--- config.mk ---
export PLATFORM = asap7
export DESIGN_NAME = manual_override_ctrl
export DESIGN_NICKNAME = d
export VERILOG_FILES = /design/src/rtl/manual_override_ctrl.sv
export SDC_FILE = /design/constraint.sdc
export NUM_CORES = 1
export LEC_CHECK = 0
export ABC_AREA = 1
export BUFFER_PORTS_ARGS = -buffer_cell BUFx2_ASAP7_75t_R
export CORE_MARGIN = 1.5
export CORE_UTILIZATION = 59
export CORNER = TC
export CTS_CLUSTER_SIZE = 8
export DETAILED_ROUTE_END_ITERATION = 8
export GPL_ROUTABILITY_DRIVEN = 0
export GPL_TIMING_DRIVEN = 0
export PLACE_DENSITY_LB_ADDON = 0.12
export SLEW_MARGIN = 20
export SYNTH_ARGS = -nofsm -noshare
export SYNTH_HDL_FRONTEND = slang
export SYNTH_SLANG_ARGS = --single-unit
--- constraint.sdc ---
# times in ps, capacitances in fF
create_clock -name clk -period 470 [get_ports clk]
set_input_delay 0 -clock clk [delete_from_list [all_inputs] [get_ports clk]]
set_output_delay 0 -clock clk [all_outputs]
set_load 1 [all_outputs]
--- src/rtl/manual_override_ctrl.sv ---
// Manual override controller: synchronizes and debounces two push buttons,
// runs an AUTO/MANUAL mode FSM and auto-releases manual mode after a
// period without button presses.
module manual_override_ctrl #(
  parameter int unsigned DEBOUNCE_CYCLES = 1000000,
  parameter int unsigned TICKS_PER_SEC   = 100000000,
  parameter int unsigned TIMEOUT_SEC     = 30
) (
  input  logic       clk,
  input  logic       reset,
  input  logic       btn_mode,
  input  logic       btn_next,
  output logic       manual_override,
  output logic [1:0] manual_state,
  output logic       timeout_pulse
);

  localparam int unsigned DW = 24;
  localparam int unsigned PW = (TICKS_PER_SEC > 1) ? $clog2(TICKS_PER_SEC) : 1;
  localparam int unsigned SW = 8;
  localparam logic [DW-1:0] DB_LAST   = DW'(DEBOUNCE_CYCLES - 1);
  localparam logic [PW-1:0] PRESC_LAST = PW'(TICKS_PER_SEC - 1);
  localparam logic [SW-1:0] SEC_LAST   = SW'((TIMEOUT_SEC == 0) ? 0 : TIMEOUT_SEC - 1);
  localparam logic [1:0] ST_RED    = 2'b00;
  localparam logic [1:0] ST_YELLOW = 2'b01;
  localparam logic [1:0] ST_GREEN  = 2'b10;

  typedef enum logic {AUTO = 1'b0, MANUAL = 1'b1} state_e;

  // bit 0 = btn_mode, bit 1 = btn_next
  logic [1:0]    sync1_q, sync2_q;
  logic [1:0]    acc_q, acc_d, prev_q;
  logic [DW-1:0] cnt_q [2];
  logic [DW-1:0] cnt_d [2];
  logic [1:0]    evt;

  state_e        state_q, state_d;
  logic          override_q, override_d;
  logic [1:0]    mstate_q, mstate_d;
  logic          tpulse_q, tpulse_d;
  logic [PW-1:0] presc_q, presc_d;
  logic [SW-1:0] sec_q, sec_d;

  // Two-flop synchronizers, debounce counters and accepted levels
  always_ff @(posedge clk or posedge reset) begin
    if (reset) begin
      sync1_q <= '0;
      sync2_q <= '0;
      acc_q   <= '0;
      prev_q  <= '0;
      for (int b = 0; b < 2; b++) cnt_q[b] <= '0;
    end else begin
      sync1_q <= {btn_next, btn_mode};
      sync2_q <= sync1_q;
      acc_q   <= acc_d;
      prev_q  <= acc_q;
      for (int b = 0; b < 2; b++) cnt_q[b] <= cnt_d[b];
    end
  end

  // Debounce: count while synced level disagrees with accepted level
  always_comb begin
    acc_d = acc_q;
    for (int b = 0; b < 2; b++) begin
      cnt_d[b] = '0;
      if (sync2_q[b] != acc_q[b]) begin
        if (cnt_q[b] == DB_LAST) begin
          acc_d[b] = ~acc_q[b];
        end else begin
          cnt_d[b] = cnt_q[b] + DW'(1);
        end
      end
    end
  end

  // Press events on accepted 0->1 only
  assign evt = acc_q & ~prev_q;

  // FSM state, output and timeout counter registers
  always_ff @(posedge clk or posedge reset) begin
    if (reset) begin
      state_q    <= AUTO;
      override_q <= 1'b0;
      mstate_q   <= ST_RED;
      tpulse_q   <= 1'b0;
      presc_q    <= '0;
      sec_q      <= '0;
    end else begin
      state_q    <= state_d;
      override_q <= override_d;
      mstate_q   <= mstate_d;
      tpulse_q   <= tpulse_d;
      presc_q    <= presc_d;
      sec_q      <= sec_d;
    end
  end

  // Next state: mode event beats next event, any event beats timeout
  always_comb begin
    state_d    = state_q;
    override_d = override_q;
    mstate_d   = mstate_q;
    tpulse_d   = 1'b0;
    presc_d    = '0;
    sec_d      = '0;
    case (state_q)
      AUTO: begin
        mstate_d = ST_RED;
        if (evt[0]) begin
          state_d    = MANUAL;
          override_d = 1'b1;
        end
      end
      MANUAL: begin
        if (evt[0]) begin
          state_d    = AUTO;
          override_d = 1'b0;
          mstate_d   = ST_RED;
        end else if (evt[1]) begin
          case (mstate_q)
            ST_RED:    mstate_d = ST_YELLOW;
            ST_YELLOW: mstate_d = ST_GREEN;
            default:   mstate_d = ST_RED;
          endcase
        end else if (TIMEOUT_SEC != 0) begin
          if (presc_q == PRESC_LAST) begin
            if (sec_q == SEC_LAST) begin
              state_d    = AUTO;
              override_d = 1'b0;
              mstate_d   = ST_RED;
              tpulse_d   = 1'b1;
            end else begin
              sec_d = sec_q + SW'(1);
            end
          end else begin
            presc_d = presc_q + PW'(1);
            sec_d   = sec_q;
          end
        end
      end
      default: begin
        state_d    = AUTO;
        override_d = 1'b0;
        mstate_d   = ST_RED;
      end
    endcase
  end

  assign manual_override = override_q;
  assign manual_state    = mstate_q;
  assign timeout_pulse   = tpulse_q;

endmodule

After elaboration in Yosys (flattened, before gate mapping):

Index checks and enable logic that the tools add are counted.
W data, S select, Z words.

* add/sub/neg operators: 4
* equality and inequality tests: 13
* muxes and demuxes: 36
* bitwise gates (word level): 5
* reduce and logical (&&, ||, !) cells: 5

Operators by type and width (number)
* $mux W27: 4
* $mux W24: 4
* $add A24 B1 Y24 const B: 2
* $eq A24 B20 Y1 const B: 2
* $mux W8: 5
* $add A27 B1 Y27 const B: 1
* $eq A27 B27 Y1 const B: 1
* $mux W1: 15
* $add A8 B1 Y8 const B: 1
* $eq A8 B5 Y1 const B: 1
* $mux W2: 4
* $ne A4 B3 Y1 const B: 2
* $pmux W2 S2: 2
* $ne A3 B2 Y1 const B: 2
* $reduce_and A2 Y1: 3
* $pmux W1 S2: 2
* $reduce_and A4 Y1: 1
* $ne A3 B3 Y1 const B: 1
* $not A1 Y1: 3
* $and A2 B2 Y2: 1
* $eq A2 B1 Y1 const B: 1
* $logic_not A2 Y1: 1
* $ne A1 B1 Y1: 2
* $ne A2 B2 Y1 const B: 1
* $not A2 Y2: 1

* register bits after elaboration: 96
* input bits: 4
* output and inout bits: 4
* logic and storage cells: 76

Depth between registers and ports, before layout:

Gate-level depths: netlist of run 1.

* word-level depth: 6
* depth in mapped cells: 9
* depth with buffers taken out: 9

Worst setup path after synthesis of run 1:

OpenSTA, ideal clock, no wires.

* kind: register to register
* start point: reg presc_q[18]
* end point: reg sec_q[7]
* setup time: 24.3 ps
* arrival: 271.9 ps
* required time: 445.7 ps
* slack: 173.8 ps
* stages on the path, launching flop included: 10
* path buffers: 1
* clock period less this slack: 296.2 ps
* cell sequence: DFFASRHQNx1 INVx2 NAND2x1 NOR2x1 NAND2x1 NOR2x1 AOI21x1 BUFx6f NAND2x1 OAI21x1

* longest elaborated chain between the ends: 2

RTL lines
* start: declaration: RTL line 41 `logic [PW-1:0] presc_q, presc_d;`
* start signal: assignment: RTL line 93 `presc_q <= presc_d;`
* $eq A27 B27 Y1: RTL line 126 `if (presc_q == PRESC_LAST) begin`
* $ne A4 B3 Y1 (no line)
* end signal: assignment: RTL line 87 `sec_q <= '0;`
* end signal: assignment: RTL line 94 `sec_q <= sec_d;`
* end: declaration: RTL line 42 `logic [SW-1:0] sec_q, sec_d;`

Every way passes these cells.
A chain may end at the register's enable or synchronous reset.

Final worst setup path of run 1:

* start point: reg presc_q[18]
* end point: reg presc_q[9]

* longest elaborated chain between the ends: 5

RTL lines
* $eq A27 B27 Y1: RTL line 126
* $mux W27: RTL line 126
* $mux W27: RTL line 119 `end else if (evt[1]) begin`
* $mux W27: RTL line 115 `if (evt[0]) begin`
* $mux W27: RTL line 106 `case (state_q)`
* named net presc_d[9]: RTL line 41

The timed path passes the listed nets, and every way through them passes these cells.

==> flow_summary.json, run 1 <==
{
  "r2r_cells": 8,
  "wl_m3_um": 713,
  "cts.htree.levels": 3,
  "status": "completed",
  "crit_fanout": 10,
  "ys_top_cells_by_area": "DFFASRHQNx1, NAND2x1, NOR2x1, AOI21x1, OAI21x1",
  "yosys.area.top_type": "DFFASRHQNx1",
  "port_buffers": 7,
  "synth_top_cell_area_share": 0.416,
  "regToRegSetupSlack_ps": 146,
  "worst_slack_ps": 146,
  "drc": 0,
  "cap_violations": 0,
  "intPower_mw": 0.211,
  "cts_buffers": 9,
  "synthArstFlopShare": 1.00,
  "drive_above_1_share": 0.182,
  "tritoncts": "built",
  "drt_wl_total_um": 1320,
  "grt_overflow": 0,
  "synth_area_um2": 87.6,
  "finalSetupViolations": 0,
  "worst_path_max_delay_cell": "DFFASRHQNx1",
  "finalInstanceArea_um2": 98.5,
  "die_h_um": 15.2,
  "seq_area_frac_synth": 0.416,
  "cts_root_buffer": "BUFx4",
  "num_antenna_cells": 0,
  "synthCells": 628,
  "path_clk_slew_ps": 26,
  "wl_m2_um": 515,
  "fin_worst_skew_ps": 3.97,
  "power.leakage_nw": 67.2,
  "via_count": 5349,
  "cp_data_arrival_time_ps": 373,
  "wire_per_inst_um": 1.56,
  "drv_slew": 0,
  "placed_area_um2": 95.6,
  "period_share": 0.690,
  "r2r_end": "presc_q[9]",
  "fmax_mhz": 3090,
  "hold_path.class": "input pin to flop",
  "pwr-share-clk": 0.480,
  "p_switching_mw": 0.0947,
  "dp_cells": 820,
  "fin_nets": 762,
  "p_seq_frac": 0.446,
  "power_mw": 0.306,
  "postSynthAreaPerCell_um2": 0.139,
  "grt_pass1_vias": 5204,
  "final_common_cell": "NAND2x1",
  "slew_headroom": 0.613,
  "slowest_delay_ps": 83,
  "via_per_inst": 6.29,
  "drtIter0Drc": 94,
  "dp_hpwl_um": 993,
  "area_delta_synth_final_pct": 12.5,
  "path_class": "flop to flop",
  "die_x_um": 15.2,
  "ant_nets": 0,
  "reg2reg_from": "presc_q[18]",
  "switching_share": 0.310,
  "synth_cell_types": 29,
  "cts_setup_buffers": 0,
  "synthFlopType": "DFFASRHQNx1",
  "grt_pass1_wl_um": 2320,
  "worst_pin_slew_ps": 124,
  "comb_power_share": 0.074,
  "start_util": 0.607,
  "die_area_um2": 230,
  "yosys_warnings": 1,
  "min_period_ps": 324,
  "hold_violations": 0,
  "coreArea_um2": 144,
  "placement_rows": 44,
  "fin_cells": 850,
  "ir_worst_vdd_uv": 1240,
  "ios": 8,
  "wl_m4_um": 66,
  "critPathRequiredTime_ps": 519,
  "end_kind": "flop",
  "dp_worst_setup_slack_ps": 148,
  "cts.path.max_buffers": 2,
  "pwr_density_cell_mw_per_mm2": 3100,
  "layout_common_cells": "NAND2x1, NOR2x1, DFFASRHQNx1, TIEHIx1, INVx1",
  "worst_setup_path_start_kind": "flop",
  "crit_start": "presc_q[18]",
  "cp-endpoint": "presc_q[9]",
  "rsz0062_at_grt": "false",
  "worstSkewPairLatency_ps": 65,
  "grtUsageTotal": 0.0755,
  "drt-pass1-iter-count": 2,
  "final.setup.tns_ps": 0,
  "grt_max_degree": 44,
  "crit_path_cell_trace": "INVx2 > NAND2x1 > NOR2x1 > NAND2x1 > NOR2x1 > AOI21x1 > BUFx6f > AND3x4",
  "clkSinkCount": 96,
  "synth_seq_cells": 96
}
## per-layer routing
| metal | vias up | part of all wire | global-route usage |
|---|---|---|---|
| M6 | 0 | 0 | 0 |
| M1 | 2134 | - | - |
| M2 | 3019 | 0.39 | 0.170 |
| M7 | - | 0 | 0 |
| M5 | 0 | 0.020 | 0.0224 |
| M3 | 175 | 0.54 | 0.161 |
| M4 | 21 | 0.050 | 0.0117 |
## state kept, by name, indices dropped and copies added (netlist names)
| name | flops |
|---|---|
| manual_state | 2 |
| sync1_q | 2 |
| prev_q | 2 |
| state_q | 1 |
| timeout_pulse | 1 |
| presc_q | 27 |
| acc_q | 2 |
| sync2_q | 2 |
| sec_q | 8 |
| manual_override | 1 |
| cnt_q | 48 |
## worst max-delay path, delay by kind of cell (launching register included)
family / cells / cell delay [ps]
DFF: 1 / 83
buffers and inverters: 2 / 66
and+or+nand+nor: 5 / 94
AOI/OAI and AO/OA: 1 / 62
## through the flow
stage | hold slack, ps | util
floorplan | -10.4 | -
global placement | 5.40 | 0.657
detailed placement | 5.53 | 0.662
CTS | 12.6 | 0.683
global route | 13.8 | 0.683
finish | 17.5 | 0.683
## synth_stat cells (all sizes together), types with 6 or more instances
cell	count
AND2	27
AND3	39
AND4	6
AOI21	31
BUF	12
DFFASRHQN	96
INV	76
NAND2	120
NAND3	15
NOR2	110
NOR3	13
OA21	6
OAI21	30
OR2	6
OR3	12
XOR2	13
## kinds of logic after synthesis
family | Yosys count | synth area share
buffers and inverters | 88 | 0.0538
and+or+nand+nor | 353 | 0.404
DFF | 96 | 0.416
AOI/OAI and AO/OA | 72 | 0.0933
other | 1 | 0.000500
xor gates and xnor gates | 18 | 0.0330
## timing repair
| item | in CTS | in global routing |
|---|---|---|
| hold buffers | 15 | 0 |
| resized for setup | 0 | 0 |
| hold endpoints to repair | 55 | 0 |
## final cells by class
cell class              instances  area [um2]
tie cells                      96        4.20
repair buffers                 24        2.36
multi-input cells             443        46.4
inverters                      76        3.54
well taps                      88        2.57
clock inverters                 1      0.0875
flip-flops and latches         96        36.4
fillers                       772        45.8
clock buffers                  14        1.75
plain buffers                  12        1.21
## worst min path at each step
stage          startpoint         end  slack (ps)  depth (start not counted)
3_5_place_dp     btn_mode  sync1_q[0]           6                          1
6_report         btn_mode  sync1_q[0]          17                          6
4_1_cts          btn_mode  sync1_q[0]          13                          6
2_1_floorplan    btn_mode  sync1_q[0]         -10                          0
5_1_grt          btn_mode  sync1_q[0]          14                          6
3_3_place_gp     btn_next  sync1_q[1]           5                          1
## power groups by stage
stage                     clock, mW  sequential, mW  combinational [mW]
after floorplan                   0           0.141              0.0158
after global placement            0           0.141              0.0178
after detailed placement          0           0.141              0.0202
after CTS                     0.150           0.136              0.0223
after global routing          0.157           0.136              0.0243
final                         0.147           0.136              0.0225
(Power assumes the default switching activity.)
==> run 2, diff against run 1 <==
Settings changed: CORE_UTILIZATION 59 to 57.
Clock period 470 ps to 290 ps, I/O delays scaled along.
==> run 2 against run 1 <==
Worst hold slack improved by 0.39 ps. Critical path type unchanged. Highest routed layer unchanged. Setup slack got worse by 140 ps. Clock skew rose by 1.2 ps. Core utilization fell by 1.5 points. Cell count rose by 2.2%.
==> flow_summary.json, run 2 (same netlist as run 1, synthesis figures left out) <==
{
  "final.setup.tns_ps": 0,
  "path_delay_family": "simple AND/OR/NAND/NOR gates",
  "slew_headroom": 0.697,
  "min_period_ps": 279,
  "fin_worst_skew_ps": 5.12,
  "drc": 0,
  "grt_pass1_vias": 5211,
  "crit_path_cell_trace": "NOR2x2 > NAND2x1 > NOR2x1 > INVx1 > NAND2x1 > INVx1 > AOI21x1 > OAI21x1",
  "switching_share": 0.326,
  "pwr_density_cell_mw_per_mm2": 4710,
  "final_common_cell": "NAND2x1",
  "period_share": 0.964,
  "comb_power_share": 0.078,
  "end_kind": "flop",
  "area_delta_synth_final_pct": 14.6,
  "num_antenna_cells": 0,
  "coreArea_um2": 150,
  "wl_m4_um": 70,
  "pwr-share-clk": 0.454,
  "grt_max_degree": 49,
  "worstSkewPairLatency_ps": 66,
  "cts.path.max_buffers": 2,
  "largest_reg_flops": 48,
  "grt_overflow": 0,
  "worst_pin_slew_ps": 97.0,
  "worst_setup_path_start_kind": "flop",
  "worst_path_max_delay_cell": "DFFASRHQNx1",
  "wl_m2_um": 524,
  "p_seq_frac": 0.468,
  "cap_violations": 0,
  "regMostFlops": "cnt_q",
  "cts_root_buffer": "BUFx4",
  "p_switching_mw": 0.154,
  "path_class": "flop to flop",
  "hold_violations": 0,
  "finalSetupViolations": 0,
  "grt_pass1_wl_um": 2290,
  "die_h_um": 15.4,
  "drv_slew": 0,
  "post-route-util": 0.668,
  "reg.largest.list": "cnt_q (48), presc_q (27), sec_q (8)",
  "ant_nets": 0,
  "cp_data_arrival_time_ps": 326,
  "cts.htree.levels": 3,
  "rsz0062_at_grt": "false",
  "critPathBufInv": 2,
  "via_per_inst": 6.19,
  "wl_m3_um": 728,
  "slowest_delay_ps": 77,
  "wire_per_inst_um": 1.55,
  "status": "completed",
  "drt_wl_total_um": 1350,
  "layout_common_cells": "NAND2x1, NOR2x1, DFFASRHQNx1, TIEHIx1, INVx1",
  "drtIter0Drc": 64,
  "dp_hpwl_um": 987,
  "path_clk_slew_ps": 27,
  "intPower_mw": 0.318,
  "crit_fanout": 5,
  "power.leakage_nw": 71.0,
  "clkSinkCount": 96,
  "critPathRequiredTime_ps": 336,
  "grtUsageTotal": 0.0703,
  "die_x_um": 15.4,
  "placement_rows": 45,
  "cts_buffers": 9,
  "drt-pass1-iter-count": 4,
  "hold_path.class": "input pin to flop",
  "drive_above_1_share": 0.209,
  "ir_worst_vdd_uv": 1810,
  "port_buffers": 7,
  "fin_nets": 779,
  "tritoncts": "built",
  "ios": 8,
  "via_count": 5381,
  "fmax_mhz": 3580,
  "die_area_um2": 237,
  "start_util": 0.583
}
[run 2: changes by cell type in the layout (fill, tap and decap cells not counted), sizes merged]
cell,previous run,this run
BUF,50,66
INV,77,78
[run 2: power groups by stage]
stage / clock (mW) / sequential (mW) / combinational [mW]
global placement: 0 / 0.229 / 0.0289
detailed placement: 0 / 0.229 / 0.0327
global route: 0.233 / 0.221 / 0.0391
CTS: 0.221 / 0.221 / 0.0361
finish: 0.214 / 0.221 / 0.0367
floorplan: 0 / 0.228 / 0.0256
[run 2: layout make-up]
class                      instances  area, um2
buffer                            12       1.21
clock buffer                      13       1.41
clock inverter                     2      0.175
fill                             778       49.9
inverter                          76       3.54
multi-input combinational        443       46.8
sequential                        96       36.4
tap                               90       2.62
tie                               96       4.20
timing repair buffer              41       3.97
[run 2: worst paths after layout]
kind	startpoint	end	slack, ps	depth (start not counted)
worst max-delay path	sec_q[3]	manual_state[1]	11	8
worst min-delay path	btn_next	sync1_q[1]	18	6
worst max register to register	sec_q[3]	manual_state[1]	11	8
worst min register to register	sync1_q[1]	sync2_q[1]	47	1
max in group asynchronous	reset	presc_q[25]	206	8
min in group asynchronous	reset	cnt_q[13]	19	7
[run 2: routing by layer]
metal | global-route usage | share of wire
M5 | 0.0180 | 0.016
M3 | 0.154 | 0.54
M7 | 0 | 0
M4 | 0.0128 | 0.052
M6 | 0 | 0
M2 | 0.154 | 0.39
[run 2: worst register-to-register path: cells and delay by family, from the launching register on]
| family | cells | stage delay [ps] |
|---|---|---|
| flip-flops | 1 | 77 |
| AO/OA/AOI/OAI | 2 | 35 |
| AND/OR/NAND/NOR | 4 | 98 |
| buffers and inverters | 2 | 52 |
[run 2: per-stage QoR]
step	total power [mW]	setup slack (ps)	std cells	instance area, um2	hold slack [ps]
after global routing	0.493	0.907	869	100	12.6
after global placement	0.257	-52.1	820	94.9	5.41
after detailed placement	0.261	-33.6	822	95.7	5.50
after floorplan	0.254	-3.94	723	91.8	-10.4
after CTS	0.478	1.67	859	99.2	13.3
final	0.472	10.6	869	100	17.9
[run 2: timing repair]
action	CTS	global route
pin swaps	3	1
hold buffers	15	0
resized for setup	2	4
setup endpoints to repair	37	30
setup buffers	7	10
endpoints found under the hold margin	50	0
==> run 3, diff against run 2 <==
--- a/config.mk
+++ b/config.mk
@@ -16,4 +16,5 @@
 export GPL_TIMING_DRIVEN = 0
 export PLACE_DENSITY_LB_ADDON = 0.12
+export REMOVE_ABC_BUFFERS = 1
 export SLEW_MARGIN = 20
 export SYNTH_ARGS = -nofsm -noshare
==> constraint.sdc (replaced) <==
# times in ps, capacitances in fF
create_clock -name clk -period 290 [get_ports clk]
set_input_delay 14.5 -clock clk [delete_from_list [all_inputs] [get_ports clk]]
set_output_delay 14.5 -clock clk [all_outputs]
set_load 1 [all_outputs]
==> run 3 against run 2 <==
Clock-buffer cell count down 1. Sequential share of layout area down 0.63 points. Core utilization up 1.2 points. Via count up 2.1%. Die area unchanged. Wire length up 1.2%. Critical path type unchanged. Largest cell class unchanged.
==> flow_summary.json, run 3 (same netlist as run 1, synthesis figures left out) <==
{
  "status": "completed",
  "ios": 8,
  "fin_nets": 792,
  "r2r_cells": 9,
  "pwr_density_cell_mw_per_mm2": 4820,
  "slew_headroom": 0.656,
  "worst_pin_slew_ps": 110,
  "drv_slew": 0,
  "slowest_delay_ps": 72,
  "grt_max_degree": 50,
  "drtIter0Drc": 135,
  "ir_worst_vdd_uv": 2600,
  "coreArea_um2": 150,
  "ant_nets": 0,
  "worst_setup_path_start_kind": "flop",
  "via_count": 5496,
  "port_buffers": 7,
  "drt_wl_total_um": 1360,
  "grt_overflow": 0,
  "finalSetupViolations": 0,
  "critPathRequiredTime_ps": 340,
  "largest_reg_flops": 48,
  "seqCellArea_um2": 36.4,
  "wire_per_inst_um": 1.54,
  "path_clk_slew_ps": 30,
  "drc": 0,
  "finalInstanceArea_um2": 102,
  "post-route-util": 0.680,
  "fmax_mhz": 3540,
  "end_kind": "flop",
  "power.leakage_nw": 75.7,
  "die_h_um": 15.4,
  "die_x_um": 15.4,
  "grtUsageTotal": 0.0714,
  "wl_m2_um": 522,
  "area_delta_synth_final_pct": 16.6,
  "wl_m3_um": 749,
  "final_common_cell": "NAND2x1",
  "cts_root_buffer": "BUFx4",
  "worstSkewPairLatency_ps": 68,
  "reg.largest.list": "cnt_q (48), presc_q (27), sec_q (8)",
  "regMostFlops": "cnt_q",
  "fin_cells": 883,
  "cap_violations": 0,
  "period_share": 0.974,
  "rsz0062_at_grt": "true",
  "crit_fanout": 7,
  "min_period_ps": 282,
  "worst_slack_ps": 7.57,
  "hold_path.class": "input pin to flop",
  "hold_violations": 0,
  "dp_cells": 813,
  "die_area_um2": 237,
  "drt-pass1-iter-count": 3,
  "min_path_cells": 5,
  "path_class": "flop to flop",
  "grt_pass1_vias": 5263,
  "num_antenna_cells": 0,
  "tritoncts": "built",
  "dp_worst_setup_slack_ps": -70.6,
  "grt_pass1_wl_um": 2320,
  "worst_path_max_delay_cell": "DFFASRHQNx1",
  "drive_above_1_share": 0.232,
  "placement_rows": 45,
  "wl_m4_um": 73,
  "cts_buffers": 9,
  "layout_common_cells": "NAND2x1, NOR2x1, DFFASRHQNx1, TIEHIx1, INVx1",
  "placed_area_um2": 94.7,
  "start_util": 0.583,
  "dp_hpwl_um": 967,
  "cp_common_cell": "NOR2x1",
  "clkSinkCount": 96,
  "cp_data_arrival_time_ps": 333,
  "cts.path.max_buffers": 2,
  "cts.htree.levels": 3,
  "multiInputGateArea_um2": 47.0,
  "fin_worst_skew_ps": 5.56,
  "crit_path_cell_trace": "NOR2x1 > AND2x4 > NAND2x2 > NOR2x1 > AOI21x1 > BUFx3 > BUFx6f > OAI21x1 > NOR2x2",
  "fill_cells": 800,
  "via_per_inst": 6.22
}
==> run 3: cell count changes in the layout (fill, tap and decap cells not counted), sizes merged <==
cell | before | now
INV | 78 | 80
BUF | 66 | 78
==> run 3: report_power, final <==
group	total [mW]	switching [mW]	internal [mW]
Sequential	0.221	0.00251	0.218
Clock	0.236	0.139	0.0971
Combinational	0.0347	0.0257	0.00886
==> run 3: layer usage <==
metal,track usage,vias to the layer above,part of all wire
M6,0,0,0
M2,0.154,3120,0.38
M3,0.157,163,0.55
M5,0.0141,0,0.012
M1,-,2195,-
M7,0,-,0
M4,0.0206,18,0.054
==> run 3: final cells by class <==
cell class                 instances  share of cell area
multi-input combinational        443               0.461
sequential                        96               0.356
timing repair buffer              66              0.0630
tie                               96              0.0411
inverter                          76              0.0353
tap                               90              0.0257
clock buffer                      12              0.0137
clock inverter                     4             0.00414
==> run 3: worst paths after layout <==
kind	start	endpoint	slack (ps)
setup reg to reg	presc_q[2]	presc_q[23]	8
hold / removal	btn_mode	sync1_q[0]	10
max in group asynchronous	reset	sec_q[5]	174
hold reg to reg	sync1_q[1]	sync2_q[1]	43
min in group asynchronous	reset	cnt_q[24]	17
setup / recovery	presc_q[2]	presc_q[23]	8
==> run 3: repair_timing <==
action | CTS | global route
pin swaps | 4 | 5
hold buffers | 12 | 0
setup buffers | 25 | 17
gates resized for setup | 6 | 11
endpoints found under the setup margin | 45 | 24
endpoints found under the hold margin | 49 | 0
==> run 3: critical path, delay by kind of cell (launching register included) <==
family          cells  cell delay (ps)
simple gates        5               97
compound gates      2               36
flops               1               72
buf+inv             2               59
==> run 3: per-stage QoR <==
step / total power [mW] / hold slack, ps / TNS (ps)
6_report: 0.492 / 10.3 / 0
4_1_cts: 0.496 / 7.00 / 0
2_1_floorplan: 0.254 / 4.12 / -4018
3_3_place_gp: 0.257 / 20.0 / -11941
5_1_grt: 0.511 / 7.02 / -4.18
3_5_place_dp: 0.260 / 20.0 / -1231
